File: src/rtl/comp_cic_interp_pkg.sv
`default_nettype none
// +--------------------------------------------------------------------------+
// | comp_cic_interp_pkg : shared widths, tap counts, FSM states, prototype h  |
// | Rev 1.0                                                                   |
// +--------------------------------------------------------------------------+
package comp_cic_interp_pkg;

    localparam int Win          = 16;
    localparam int Wcoef        = 18;
    localparam int Wacc         = 38;
    localparam int NTAP0        = 9;
    localparam int NTAP1        = 8;
    localparam int c_PIPE_DEPTH = 2;
    localparam int c_TRUNC      = 17;
    localparam int c_ROM_AW     = 5;

    typedef enum logic [2:0] {
        S_IDLE   = 3'd0,
        S_MAC0   = 3'd1,
        S_FLUSH0 = 3'd2,
        S_MAC1   = 3'd3,
        S_FLUSH1 = 3'd4
    } state_t;

    // Symmetric 17-tap compensator prototype, S[18,17]; unused addresses are zero.
    localparam logic [Wcoef-1:0] c_COEF_DEFAULT [2**c_ROM_AW] = '{
        18'h3FE64, 18'h3FCCC, 18'h004BA, 18'h00B58, 18'h3F542, 18'h3E106,
        18'h015E0, 18'h08CA0, 18'h0EA60, 18'h08CA0, 18'h015E0, 18'h3E106,
        18'h3F542, 18'h00B58, 18'h004BA, 18'h3FCCC, 18'h3FE64,
        18'h00000, 18'h00000, 18'h00000, 18'h00000, 18'h00000, 18'h00000,
        18'h00000, 18'h00000, 18'h00000, 18'h00000, 18'h00000, 18'h00000,
        18'h00000, 18'h00000, 18'h00000
    };

endpackage
`default_nettype wire

File: src/rtl/comp_cic_interp_rom.sv
`default_nettype none
// +--------------------------------------------------------------------------+
// | comp_cic_interp_rom : coefficient ROM, registered read (1-cycle latency)  |
// | Rev 1.0                                                                   |
// +--------------------------------------------------------------------------+
module comp_cic_interp_rom
    import comp_cic_interp_pkg::*;
#(
    parameter int W     = 18,
    parameter int DEPTH = 17,
    parameter logic [W-1:0] COEF [2**c_ROM_AW] = '{default: '0}
) (
    input  logic                clk,
    input  logic [c_ROM_AW-1:0] i_addr,
    output logic [W-1:0]        o_data
);

    logic [W-1:0] r_data_q;
    logic [W-1:0] w_data_d;

    // Addresses past the prototype length read as zero whatever the table holds.
    always_comb begin
        w_data_d = '0;
        if (int'(i_addr) < DEPTH) begin
            w_data_d = COEF[i_addr];
        end
    end

    always_ff @(posedge clk) begin
        r_data_q <= w_data_d;
    end

    assign o_data = r_data_q;

endmodule
`default_nettype wire

File: src/rtl/comp_cic_interp.sv
`default_nettype none
// +--------------------------------------------------------------------------+
// | comp_cic_interp : x2 polyphase CIC-compensation interpolator, serial MAC  |
// | Rev 1.0                                                                   |
// +--------------------------------------------------------------------------+
module comp_cic_interp #(
    parameter int    Win       = comp_cic_interp_pkg::Win,
    parameter int    Wcoef     = comp_cic_interp_pkg::Wcoef,
    parameter int    Wout      = 18,
    parameter int    Num_coef  = 17,
    parameter string COEF_FILE = "comp_cic_interp_coef.hex",
    // Elaborated ROM image; COEF_FILE names the hex image this table mirrors.
    parameter logic [Wcoef-1:0] COEF [2**comp_cic_interp_pkg::c_ROM_AW] =
        comp_cic_interp_pkg::c_COEF_DEFAULT
) (
    input  logic            clk,
    input  logic            ic_rst_n,
    input  logic [Win-1:0]  id_data_filter,
    input  logic            ic_val_data,
    output logic            oc_ready,
    output logic [Wout-1:0] od_data_filter,
    output logic            oc_val_data,
    output logic            oc_drop
);
    import comp_cic_interp_pkg::*;

    localparam int         c_WPROD = Win + Wcoef;
    localparam int         c_WT    = Wacc - c_TRUNC;
    localparam logic [3:0] c_T0    = 4'(NTAP0 - 1);
    localparam logic [3:0] c_T1    = 4'(NTAP1 - 1);
    localparam logic [3:0] c_TF0   = 4'(c_PIPE_DEPTH - 1);
    localparam logic [3:0] c_TF1   = 4'(c_PIPE_DEPTH);

    state_t                    r_state_q, w_state_d;
    logic [3:0]                r_cnt_q, w_cnt_d;
    logic                      w_ready, w_accept, w_issue, w_first, w_last;
    logic [c_ROM_AW-1:0]       w_rom_addr;
    logic [Wcoef-1:0]          w_coef;
    logic signed [Wcoef-1:0]   w_coef_s;
    logic signed [Win-1:0]     r_dline_q [NTAP0];
    logic signed [Win-1:0]     w_dline_d [NTAP0];
    logic signed [Win-1:0]     r_x1_q, w_x1_d;
    logic                      r_v1_q, w_v1_d, r_f1_q, w_f1_d, r_l1_q, w_l1_d;
    logic signed [c_WPROD-1:0] r_prod_q, w_prod_d;
    logic                      r_v2_q, w_v2_d, r_f2_q, w_f2_d, r_l2_q, w_l2_d;
    logic signed [Wacc-1:0]    r_acc_q, w_acc_d, w_prod_ext;
    logic [c_WT-1:0]           w_trunc;
    logic [c_WT-Wout:0]        w_hi;
    logic [Wout-1:0]           w_sat;
    logic [Wout-1:0]           r_out_q, w_out_d;
    logic                      r_val_q, w_val_d, r_drop_q, w_drop_d;

    // ---------------- FSM: state register ----------------
    always_ff @(posedge clk) begin
        if (!ic_rst_n) begin
            r_state_q <= S_IDLE;
            r_cnt_q   <= '0;
        end else begin
            r_state_q <= w_state_d;
            r_cnt_q   <= w_cnt_d;
        end
    end

    // ---------------- FSM: next state ----------------
    // FLUSH1 holds one cycle past the pipeline drain so the y1 pulse
    // precedes ready, giving a 23-cycle accept-to-accept period.
    always_comb begin
        w_state_d = r_state_q;
        w_cnt_d   = r_cnt_q + 4'd1;
        case (r_state_q)
            S_IDLE: begin
                w_cnt_d = '0;
                if (w_accept) w_state_d = S_MAC0;
            end
            S_MAC0: if (r_cnt_q == c_T0) begin
                w_state_d = S_FLUSH0;
                w_cnt_d   = '0;
            end
            S_FLUSH0: if (r_cnt_q == c_TF0) begin
                w_state_d = S_MAC1;
                w_cnt_d   = '0;
            end
            S_MAC1: if (r_cnt_q == c_T1) begin
                w_state_d = S_FLUSH1;
                w_cnt_d   = '0;
            end
            S_FLUSH1: if (r_cnt_q == c_TF1) begin
                w_state_d = S_IDLE;
                w_cnt_d   = '0;
            end
            default: begin
                w_state_d = S_IDLE;
                w_cnt_d   = '0;
            end
        endcase
    end

    // ---------------- FSM: outputs ----------------
    always_comb begin
        w_ready    = (r_state_q == S_IDLE);
        w_issue    = (r_state_q == S_MAC0) || (r_state_q == S_MAC1);
        w_first    = (r_cnt_q == 4'd0);
        w_last     = ((r_state_q == S_MAC0) && (r_cnt_q == c_T0)) ||
                     ((r_state_q == S_MAC1) && (r_cnt_q == c_T1));
        w_rom_addr = '0;
        if (r_state_q == S_MAC0) w_rom_addr = {r_cnt_q, 1'b0};
        if (r_state_q == S_MAC1) w_rom_addr = {r_cnt_q, 1'b1};
    end

    assign w_accept = ic_val_data & w_ready;

    comp_cic_interp_rom #(
        .W     (Wcoef),
        .DEPTH (Num_coef),
        .COEF  (COEF)
    ) u_rom (
        .clk    (clk),
        .i_addr (w_rom_addr),
        .o_data (w_coef)
    );

    // ---------------- datapath ----------------
    always_comb begin
        for (int k = 0; k < NTAP0; k++) w_dline_d[k] = r_dline_q[k];
        if (w_accept) begin
            w_dline_d[0] = id_data_filter;
            for (int k = 1; k < NTAP0; k++) w_dline_d[k] = r_dline_q[k-1];
        end

        // Stage 1 lines the tap sample up with the registered ROM word.
        w_x1_d = r_dline_q[r_cnt_q];
        w_v1_d = w_issue;
        w_f1_d = w_first;
        w_l1_d = w_last;

        w_coef_s = w_coef;
        w_prod_d = c_WPROD'(r_x1_q) * c_WPROD'(w_coef_s);
        w_v2_d   = r_v1_q;
        w_f2_d   = r_f1_q;
        w_l2_d   = r_l1_q;

        // The first product of a phase replaces the accumulator (clear).
        w_prod_ext = {{(Wacc-c_WPROD){r_prod_q[c_WPROD-1]}}, r_prod_q};
        w_acc_d    = r_acc_q;
        if (r_v2_q) w_acc_d = r_f2_q ? w_prod_ext : (r_acc_q + w_prod_ext);

        w_trunc = w_acc_d[Wacc-1:c_TRUNC];
        w_hi    = w_trunc[c_WT-1:Wout-1];
        w_sat   = w_trunc[Wout-1:0];
        if ((w_hi != '0) && (w_hi != '1)) begin
            w_sat = w_trunc[c_WT-1] ? {1'b1, {(Wout-1){1'b0}}} : {1'b0, {(Wout-1){1'b1}}};
        end

        w_out_d = r_out_q;
        w_val_d = 1'b0;
        if (r_v2_q && r_l2_q) begin
            w_out_d = w_sat;
            w_val_d = 1'b1;
        end
        w_drop_d = ic_val_data & ~w_ready;
    end

    always_ff @(posedge clk) begin
        if (!ic_rst_n) begin
            for (int k = 0; k < NTAP0; k++) r_dline_q[k] <= '0;
            r_x1_q   <= '0;
            r_v1_q   <= 1'b0;
            r_f1_q   <= 1'b0;
            r_l1_q   <= 1'b0;
            r_prod_q <= '0;
            r_v2_q   <= 1'b0;
            r_f2_q   <= 1'b0;
            r_l2_q   <= 1'b0;
            r_acc_q  <= '0;
            r_out_q  <= '0;
            r_val_q  <= 1'b0;
            r_drop_q <= 1'b0;
        end else begin
            for (int k = 0; k < NTAP0; k++) r_dline_q[k] <= w_dline_d[k];
            r_x1_q   <= w_x1_d;
            r_v1_q   <= w_v1_d;
            r_f1_q   <= w_f1_d;
            r_l1_q   <= w_l1_d;
            r_prod_q <= w_prod_d;
            r_v2_q   <= w_v2_d;
            r_f2_q   <= w_f2_d;
            r_l2_q   <= w_l2_d;
            r_acc_q  <= w_acc_d;
            r_out_q  <= w_out_d;
            r_val_q  <= w_val_d;
            r_drop_q <= w_drop_d;
        end
    end

    assign oc_ready       = w_ready;
    assign od_data_filter = r_out_q;
    assign oc_val_data    = r_val_q;
    assign oc_drop        = r_drop_q;

endmodule
`default_nettype wire
File: config.mk
export PLATFORM = asap7
export DESIGN_NAME = comp_cic_interp
export DESIGN_NICKNAME = d
export VERILOG_FILES = /design/src/rtl/comp_cic_interp_pkg.sv /design/src/rtl/comp_cic_interp_rom.sv /design/src/rtl/comp_cic_interp.sv
export SDC_FILE = /design/constraint.sdc
export NUM_CORES = 1
export LEC_CHECK = 0
export BUFFER_PORTS_ARGS = -buffer_cell BUFx2_ASAP7_75t_R
export CAP_MARGIN = 20
export CORE_MARGIN = 1
export CORE_UTILIZATION = 69
export CORNER = BC
export DETAILED_ROUTE_END_ITERATION = 8
export GPL_ROUTABILITY_DRIVEN = 0
export PLACE_DENSITY = 0.95
export SYNTH_ARGS = -nofsm -noshare
export SYNTH_HDL_FRONTEND = slang
export SYNTH_SLANG_ARGS = --single-unit
File: constraint.sdc
# times in ps, capacitances in fF
create_clock -name clk -period 1940 [get_ports clk]
set_input_delay 194 -clock clk [delete_from_list [all_inputs] [get_ports clk]]
set_output_delay 194 -clock clk [all_outputs]
set_load 2 [all_outputs]
==> impl_metrics.json, run 1 <==
{
  "drive_above_1_share_pct": 30.2,
  "start_kind": "register",
  "synth_warnings": 8,
  "diodes": 0,
  "clk_latency_ps": 69,
  "synth_top_cell_area_share_pct": 21.6,
  "ys_top_cells_by_area": "DFFHQNx1 22%, FAx1 12%, INVx1 7.4%, OA211x2 7.3%, NOR2x1 6.5%",
  "die_w_um": 25.3,
  "grt_util_all_layers_pct": 13.4,
  "fin_area_um2": 372,
  "ys_ff_latch": 278,
  "post-route-min-period_ps": 865,
  "cts_setup_buffers": 0,
  "drc": 0,
  "synth_xor_area_share_pct": 8.16,
  "grt_busiest_layer": "M3",
  "yosysTopAreaCell": "DFFHQNx1",
  "grt_max_degree": 160,
  "min_path_type": "reg -> reg",
  "endpoint_kind": "register",
  "tritoncts": "built",
  "dr.pass1.iters": 5,
  "clock-skew-final_ps": 6.63,
  "slowest_stage": "DFFHQNx1",
  "p_per_area_nw_per_um2": 4130,
  "async_reset_ff_share_pct": 0,
  "fp.dieH_um": 25.3,
  "dpl.hpwl_um": 5250,
  "area.growth.synth_to_final_pct": -0.888,
  "synth_compound_area_share_pct": 23.1,
  "wl_per_cell_um": 2.20,
  "tns_ps": 0,
  "netlist_area_um2": 376,
  "vias": 26500,
  "final_cells": 3274,
  "ioPinCount": 40,
  "p_comb_share_pct": 68.8,
  "clkSinkCount": 278,
  "yosysSeqAreaShare_pct": 21.6,
  "viasPerCell": 8.09,
  "cts-htree-levels": 1,
  "placed_area_um2": 365,
  "cp_cell_sequence": "NOR2x1, FAx1, INVx1, XNOR2x2, AND3x1, FAx1, INVx1, AND2x2, FAx1, OR4x1, AO22x1, AND4x1, OA31x2, AO221x1, AO21x1, AO31x2, AO32x1, MAJx2, MAJx2, OA21x2, XNOR2x2, AND2x2",
  "finalMaxSlewViolations": 0,
  "internal_power_mw": 0.892,
  "dieArea_um2": 642,
  "grt_pass1_vias": 25100,
  "synth-simple-area-share_pct": 19.4,
  "ir_worst_vdd_mv": 3.14,
  "grt_use_m3_pct": 31.4,
  "wirelength_um": 7220,
  "syn_nets": 3521,
  "synthCells": 3274,
  "final_hold_viol_count": 0,
  "fp-row-count": 86,
  "antenna_left": 0,
  "power_frac_seq_pct": 20.4,
  "first_iter_violations": 930,
  "dp_cells": 3245,
  "cts_hold_buf": 0,
  "num-nets-final": 3339,
  "finalPower_mw": 1.54,
  "cts-resized-gates": 0,
  "cts_made_buffers": 16,
  "synth-adder-area-share_pct": 15.0,
  "path_clk_slew_ps": 15,
  "p_sw_share_pct": 41.9,
  "crit_path_max_incr_delay_ps": 101,
  "cts_max_path_buffers": 3,
  "yosysUniqueCellTypes": 53,
  "syn_area_per_cell_um2": 0.115,
  "slew_headroom_pct": 1.97,
  "crit_path_frequent_cell": "FAx1",
  "finalSetupViolCount": 0,
  "grt_pass1_wl_um": 11700,
  "rsz0062_at_grt": "no",
  "maxCapViolCount": 0,
  "fmax_mhz": 1160,
  "worstPathRequired_ps": 1998,
  "p_leak_nw": 260,
  "root_buffer": "BUFx8",
  "crit_type": "reg -> reg",
  "overflow": 0,
  "synth_comb_area_leader": "compound AO/OA/AOI/OAI gates",
  "initial_utilization_pct": 69.5,
  "outcome": "finished clean",
  "tightestPinTransition_ps": 314,
  "crit_fanout": 20,
  "clkPwrFrac_pct": 10.8,
  "min_period_over_period_pct": 44.6,
  "synth-main-ff-cell": "DFFHQNx1",
  "crit_arrival_ps": 923,
  "grtUsagem2_pct": 28.0,
  "core_area_um2": 540,
  "m4_usage_pct": 1.87,
  "port_buffers": 39,
  "p_sw_mw": 0.645
}
[Yosys cell counts, types with 2 or more instances]
library cell / n
AND2x2: 110
AND3x1: 81
AND4x1: 19
AND5x1: 5
AO211x2: 5
AO21x1: 267
AO221x1: 15
AO22x1: 12
AO31x2: 5
AO32x1: 38
AOI211x1: 6
AOI21x1: 24
AOI221x1: 2
AOI22x1: 8
BUFx12f: 2
BUFx2: 229
BUFx3: 7
BUFx4f: 4
BUFx6f: 6
BUFx8: 2
DFFHQNx1: 278
FAx1: 228
INVx1: 640
MAJx2: 75
NAND2x1: 119
NAND3x1: 3
NOR2x1: 280
NOR3x1: 5
OA211x2: 234
OA21x2: 120
OA222x2: 2
OA22x2: 7
OA31x2: 6
OAI21x1: 36
OAI22x1: 5
OR2x2: 86
OR2x4: 3
OR3x1: 79
OR3x4: 3
OR4x1: 16
OR5x1: 2
XNOR2x2: 107
XOR2x2: 83
[worst paths after layout]
| path | start | endpoint | slack (ps) | cells after the start |
|---|---|---|---|---|
| max reg2reg | r_x1_q[2] | r_prod_q[27] | 1075 | 22 |
| min reg2reg | r_v1_q | r_v2_q | 34 | 1 |
| max | r_x1_q[2] | r_prod_q[27] | 1075 | 22 |
| min | r_v1_q | r_v2_q | 34 | 1 |
[registers in the layout (all words and copies together), names as in the netlist]
name	count
u_rom.o_data	15
oc_drop	1
r_f1_q	1
r_f2_q	1
r_state_q	3
r_l2_q	1
od_data_filter	18
r_prod_q	33
r_l1_q	1
r_v1_q	1
r_dline_q	144
r_cnt_q	4
r_v2_q	1
r_x1_q	16
r_acc_q	37
oc_val_data	1
[logic make-up (layout without fill, tap and decap cells)]
| family | count (synthesis) | count (layout) |
|---|---|---|
| flip-flops | 278 | 278 |
| XOR/XNOR | 191 | 191 |
| buffers and inverters | 893 | 721 |
| AO/OA/AOI/OAI | 794 | 794 |
| adder cells (fa/ha/maj) | 304 | 304 |
| AND/OR/NAND/NOR | 814 | 814 |
[metal layers]
metal,wire [um],part of all wire (%),up-vias
M7,0,0,-
M6,3,0.042,0
M5,202,2.8,2
M4,790,11,236
M3,4060,56,2109
M2,2160,30,14500
M1,-,-,9668
[worst max-delay path: cells and delay by family, from the launching register on]
family	cells	cell delay [ps]
compound gates	7	150
xor+xnor	2	49
fa+ha+maj	5	312
buf+inv	2	85
flops	1	101
simple gates	6	149
[final cells by class]
type | count | area, um^2
clock inverters | 5 | 1.18
flip-flops and latches | 278 | 81.1
fillers | 2248 | 168
well taps | 172 | 5.02
clock buffers | 23 | 5.82
repair buffers | 52 | 4.29
inverters | 641 | 28.1
multi-input cells | 2103 | 247
[metrics by stage]
step,util [%],hold WS [ps],setup slack (ps)
CTS,68.9,35.0,1089
floorplan,-,29.9,1186
finish,68.9,34.3,1075
global placement,67.6,36.4,1126
detailed placement,67.6,36.5,1089
global route,68.9,35.1,1066
[placed cells by master, fill, tap and decap left out, types with 7 or more instances in the layout]
cell type / instances
INVx1: 640
NOR2x1: 280
DFFHQNx1: 277
AO21x1: 267
OA211x2: 234
FAx1: 228
OA21x2: 120
NAND2x1: 118
AND2x2: 110
XNOR2x2: 107
OR2x2: 86
XOR2x2: 83
AND3x1: 80
OR3x1: 79
MAJx2: 75
BUFx2: 41
AO32x1: 38
OAI21x1: 36
AOI21x1: 24
AND4x1: 19
OR4x1: 16
AO221x1: 15
BUFx16f: 14
AO22x1: 12
BUFx3: 11
AOI22x1: 8
OA22x2: 7
[power groups by stage]
stage	clock network (mW)	registers [mW]	logic, mW
2_1_floorplan	0	0.293	1.01
3_3_place_gp	0	0.318	1.02
3_5_place_dp	0	0.320	1.05
4_1_cts	0.166	0.313	1.05
5_1_grt	0.171	0.315	1.10
6_report	0.166	0.313	1.06
No activity file was read; power rests on OpenSTA's default activity.
==> run 2: changes to the inputs <==
--- a/config.mk
+++ b/config.mk
@@ -8,11 +8,11 @@
 export BUFFER_PORTS_ARGS = -buffer_cell BUFx2_ASAP7_75t_R
 export CAP_MARGIN = 20
 export CORE_MARGIN = 1
-export CORE_UTILIZATION = 69
+export CORE_UTILIZATION = 58
 export CORNER = BC
 export DETAILED_ROUTE_END_ITERATION = 8
 export GPL_ROUTABILITY_DRIVEN = 0
-export PLACE_DENSITY = 0.95
+export PLACE_DENSITY = 0.89
 export SYNTH_ARGS = -nofsm -noshare
 export SYNTH_HDL_FRONTEND = slang
 export SYNTH_SLANG_ARGS = --single-unit
==> constraint.sdc (replaced) <==
# times in ps, capacitances in fF
create_clock -name clk -period 770 [get_ports clk]
set_input_delay 77 -clock clk [delete_from_list [all_inputs] [get_ports clk]]
set_output_delay 77 -clock clk [all_outputs]
set_load 2 [all_outputs]
==> impl_metrics.json, run 2 (same netlist as run 1, synthesis figures left out) <==
{
  "outcome": "finished clean",
  "grt_pass1_wl_um": 11000,
  "cts-resized-gates": 0,
  "finalMaxSlewViolations": 0,
  "area.growth.synth_to_final_pct": 0.520,
  "cp_cell_sequence": "NOR2x1, FAx1, INVx1, FAx1, BUFx3, INVx1, AND3x1, FAx1, XOR2x2, FAx1, OR4x1, OR3x1, AND4x1, OA31x2, AO221x1, AO21x1, AO31x2, AO32x1, MAJx2, MAJx2, OA21x2, XNOR2x2, AND2x2",
  "crit_path_frequent_cell": "FAx1",
  "ir_worst_vdd_mv": 8.73,
  "maxCapViolCount": 0,
  "wl_m2_um": 2210,
  "start_kind": "register",
  "drc": 0,
  "internal_power_mw": 2.28,
  "min_path_type": "reg -> reg",
  "cts_max_path_buffers": 3,
  "m4_length_um": 701,
  "fin_area_um2": 378,
  "antenna_left": 0,
  "layout_common_cells": "640 x INVx1, 280 x NOR2x1, 277 x DFFHQNx1, 267 x AO21x1, 234 x OA211x2",
  "ioPinCount": 40,
  "clk_latency_ps": 68,
  "post-route-min-period_ps": 726,
  "p_comb_share_pct": 68.3,
  "die_w_um": 27.5,
  "vias": 25900,
  "multiInputGateArea_um2": 247,
  "p_per_area_nw_per_um2": 10200,
  "diodes": 0,
  "timing.hold.ws_ps": 27.5,
  "layout_setup_ws_ps": 44.3,
  "dpl.hpwl_um": 4790,
  "cts_setup_buffers": 0,
  "reg.largest.list": "r_dline_q: 144 flops, r_acc_q: 37 flops, r_prod_q: 33 flops",
  "clock-skew-final_ps": 7.73,
  "path_clk_slew_ps": 14,
  "finalSetupViolCount": 0,
  "cts-htree-levels": 1,
  "overflow": 0,
  "power_frac_seq_pct": 20.0,
  "min_period_over_period_pct": 94.3,
  "p_sw_share_pct": 41.0,
  "fmax_mhz": 1380,
  "crit_path_max_incr_delay_ps": 89,
  "grt_max_degree": 175,
  "clkSinkCount": 278,
  "num-nets-final": 3372,
  "dieArea_um2": 754,
  "largest_reg_flops": 144,
  "cts_hold_buf": 0,
  "grt_pass1_vias": 23800,
  "p_sw_mw": 1.58,
  "endpoint_kind": "register",
  "worstPathRequired_ps": 825,
  "core_area_um2": 637,
  "viasPerCell": 7.69,
  "place_ws_ps": 56.0,
  "slew_headroom_pct": 31.8,
  "ff_latch_area_um2": 81.1,
  "tightestPinTransition_ps": 218,
  "grt_util_all_layers_pct": 10.4,
  "crit_arrival_ps": 781,
  "port_buffers": 39,
  "cts_made_buffers": 16,
  "final_common_cell": "INVx1",
  "dr.pass1.iters": 4,
  "drive_above_1_share_pct": 30.9,
  "wl_per_cell_um": 1.96,
  "fillers": 2958,
  "regMostFlops": "r_dline_q",
  "tns_ps": 0,
  "crit_fanout": 8,
  "clkPwrFrac_pct": 11.6,
  "initial_utilization_pct": 59.0,
  "wirelength_um": 6600,
  "wl_m3_um": 3600,
  "tritoncts": "built",
  "final_hold_viol_count": 0,
  "crit_type": "reg -> reg",
  "slowest_stage": "FAx1",
  "root_buffer": "BUFx8",
  "fp.dieH_um": 27.5,
  "p_leak_nw": 266,
  "fp-row-count": 93,
  "rsz0062_at_grt": "no",
  "first_iter_violations": 1072,
  "placed_area_um2": 370
}
[run 2: final timing paths]
kind / startpoint / to / slack [ps] / cells after the start
hold reg to reg: r_f1_q / r_f2_q / 28 / 1
setup / recovery: u_rom.o_data[3] / r_prod_q[27] / 44 / 23
hold / removal: r_f1_q / r_f2_q / 28 / 1
setup reg to reg: u_rom.o_data[3] / r_prod_q[27] / 44 / 23
[run 2: layout make-up]
| class | instances | area share (%) |
|---|---|---|
| Clock inverter | 4 | 0.181 |
| Clock buffer | 24 | 1.73 |
| Multi-Input combinational cell | 2103 | 65.4 |
| Sequential cell | 278 | 21.5 |
| Tap cell | 233 | 1.80 |
| Timing Repair Buffer | 85 | 1.98 |
| Inverter | 641 | 7.44 |
[run 2: critical path: cells and delay by family (launching register included)]
| kind | cells | cell delay [ps] |
|---|---|---|
| flip-flops | 1 | 63 |
| adder cells (fa/ha/maj) | 6 | 265 |
| AO/OA/AOI/OAI | 6 | 125 |
| buffers and inverters | 3 | 54 |
| XOR/XNOR | 2 | 54 |
| AND/OR/NAND/NOR | 6 | 147 |
[run 2: power groups by stage]
stage / Combinational (mW) / Clock, mW / Sequential, mW
floorplan: 2.55 / 0 / 0.739
global placement: 2.60 / 0 / 0.790
detailed placement: 2.63 / 0 / 0.791
CTS: 2.64 / 0.452 / 0.774
global route: 2.76 / 0.465 / 0.779
finish: 2.64 / 0.449 / 0.773
[run 2: layer usage]
metal  vias up  GRT usage (%)
M1        9728              -
M2       14400           24.4
M3        1655           23.2
M4          98           1.57
M5           2           1.03
M6           0              0
M7           -              0
[run 2: per-stage QoR]
| step | utilization [%] | total power, mW | std cells |
|---|---|---|---|
| after floorplan | - | 3.29 | 3274 |
| after global placement | 58.0 | 3.39 | 3338 |
| after detailed placement | 58.0 | 3.43 | 3338 |
| after CTS | 59.2 | 3.87 | 3366 |
| after global routing | 59.3 | 4.00 | 3368 |
| final | 59.3 | 3.86 | 3368 |
==> run 3: changes to the inputs <==
--- a/config.mk
+++ b/config.mk
@@ -10,6 +10,7 @@
 export CORE_MARGIN = 1
 export CORE_UTILIZATION = 58
 export CORNER = BC
+export CTS_BUF_LIST = BUFx8_ASAP7_75t_R BUFx16f_ASAP7_75t_R
 export DETAILED_ROUTE_END_ITERATION = 8
 export GPL_ROUTABILITY_DRIVEN = 0
 export PLACE_DENSITY = 0.89
==> impl_metrics.json, run 3 (same netlist as run 1, synthesis figures left out) <==
{
  "power_frac_seq_pct": 20.2,
  "slew_headroom_pct": 29.7,
  "dr.pass1.iters": 4,
  "first_iter_violations": 1080,
  "overflow": 0,
  "worstRegToRegCells": 23,
  "finalPower_mw": 3.82,
  "p_per_area_nw_per_um2": 10100,
  "cts-htree-levels": 1,
  "root_buffer": "BUFx8",
  "p_sw_share_pct": 41.4,
  "post-route-min-period_ps": 722,
  "tritoncts": "built",
  "crit_arrival_ps": 778,
  "clkPwrFrac_pct": 10.7,
  "rsz0062_at_grt": "no",
  "clkSinkCount": 278,
  "reg.largest.list": "r_dline_q: 144 flops, r_acc_q: 37 flops, r_prod_q: 33 flops",
  "path_clk_slew_ps": 16,
  "area.growth.synth_to_final_pct": 0.287,
  "die_w_um": 27.5,
  "drive_above_1_share_pct": 30.9,
  "core_area_um2": 637,
  "final_cells": 3368,
  "maxCapViolCount": 0,
  "wl_m2_um": 2220,
  "diodes": 0,
  "wirelength_um": 6570,
  "cts_setup_buffers": 0,
  "ir_worst_vdd_mv": 8.82,
  "viasPerCell": 7.67,
  "tns_ps": 0,
  "wl_per_cell_um": 1.95,
  "m4_length_um": 680,
  "dieArea_um2": 754,
  "final_common_cell": "INVx1",
  "worstPathRequired_ps": 825,
  "final_hold_viol_count": 0,
  "cts_made_buffers": 16,
  "r2r-end": "r_prod_q[27]",
  "initial_utilization_pct": 59.0,
  "grt_pass1_wl_um": 11000,
  "crit_type": "reg -> reg",
  "finalMaxSlewViolations": 0,
  "fp-row-count": 93,
  "drc": 0,
  "fillers": 2961,
  "p_leak_nw": 265,
  "p_sw_mw": 1.58,
  "num-nets-final": 3372,
  "grt_max_degree": 175,
  "ioPinCount": 40,
  "r2r-start": "u_rom.o_data[3]",
  "internal_power_mw": 2.23,
  "tightestPinTransition_ps": 225,
  "cts_max_path_buffers": 3,
  "outcome": "finished clean",
  "fp.dieH_um": 27.5,
  "port_buffers": 39,
  "layout_common_cells": "640 x INVx1, 280 x NOR2x1, 277 x DFFHQNx1, 267 x AO21x1, 234 x OA211x2",
  "ff_latch_area_um2": 81.1,
  "grt_util_all_layers_pct": 10.4,
  "clk_latency_ps": 68,
  "regMostFlops": "r_dline_q",
  "wl_m3_um": 3580,
  "p_comb_share_pct": 69.1,
  "dpl.hpwl_um": 4790,
  "min_period_over_period_pct": 93.8,
  "min_path_type": "in -> reg",
  "ff2ff_setup_slack_ps": 48,
  "endpoint_kind": "register",
  "multiInputGateArea_um2": 247,
  "cts-resized-gates": 0,
  "finalSetupViolCount": 0,
  "cts_hold_buf": 0,
  "cp-endpoint": "r_prod_q[27]",
  "fmax_mhz": 1380,
  "start_kind": "register",
  "clock-skew-final_ps": 7.92,
  "crit_fanout": 8,
  "dp_cells": 3338,
  "grt_pass1_vias": 23700,
  "critical_path.startpoint": "u_rom.o_data[3]",
  "vias": 25800,
  "antenna_left": 0,
  "largest_reg_flops": 144
}
run 3: cell count changes in the layout (fill, tap and decap cells not counted):
cell,change
BUFx8,+2
BUFx24,-1
BUFx4f,-2
INVx2,+5
BUFx16f,+1
BUFx12,-5
run 3: through the flow:
stage | setup slack [ps] | instance area [um^2] | hold slack [ps] | util [%]
3_3_place_gp | 64.9 | 370 | 30.1 | 58.0
6_report | 47.9 | 377 | 26.0 | 59.1
3_5_place_dp | 56.0 | 370 | 30.4 | 58.0
4_1_cts | 54.2 | 376 | 24.8 | 59.0
5_1_grt | 26.9 | 377 | 22.4 | 59.1
2_1_floorplan | 15.8 | 376 | 29.9 | -
run 3: worst max-delay path, stage by stage (launching register included):
cell and delay (ps):
DFFHQNx1 63, NOR2x1 20, FAx1 31, INVx1 15, FAx1 42, BUFx3 21
INVx1 18, AND3x1 37, FAx1 55, XOR2x2 34, FAx1 88, OR4x1 39
OR3x1 23, AND4x1 14, OA31x2 19, AO221x1 25, AO21x1 21, AO31x2 16
AO32x1 25, MAJx2 25, MAJx2 22, OA21x2 18, XNOR2x2 20, AND2x2 14
run 3: worst min path at each step:
stage                       startpoint               end  slack (ps)  cells after the start
finish              id_data_filter[10]  r_dline_q[0][10]          26                      2
global route        id_data_filter[10]  r_dline_q[0][10]          22                      2
CTS                  id_data_filter[3]   r_dline_q[0][3]          25                      2
detailed placement              r_f1_q            r_f2_q          30                      1
global placement                r_v1_q            r_v2_q          30                      1
floorplan                       r_f1_q            r_f2_q          30                      1
run 3: power by group through the flow:
stage          logic [mW]  registers (mW)  clock network [mW]
2_1_floorplan        2.55           0.739                   0
3_3_place_gp         2.60           0.790                   0
3_5_place_dp         2.63           0.791                   0
4_1_cts              2.64           0.774               0.409
5_1_grt              2.75           0.778               0.423
6_report             2.64           0.773               0.408
run 3: cell type report:
type | instances | share of cell area, %
Inverter | 641 | 7.46
Sequential cell | 278 | 21.5
Tap cell | 233 | 1.80
Clock inverter | 9 | 0.259
Timing Repair Buffer | 85 | 1.98
Multi-Input combinational cell | 2103 | 65.6
Clock buffer | 19 | 1.42
run 3: layer usage:
metal / global-route usage [%] / share of wire [%]
M2: 24.4 / 34
M3: 23.1 / 54
M4: 1.57 / 10
M5: 1.02 / 1.4
M6: 0 / 0
M7: 0 / 0
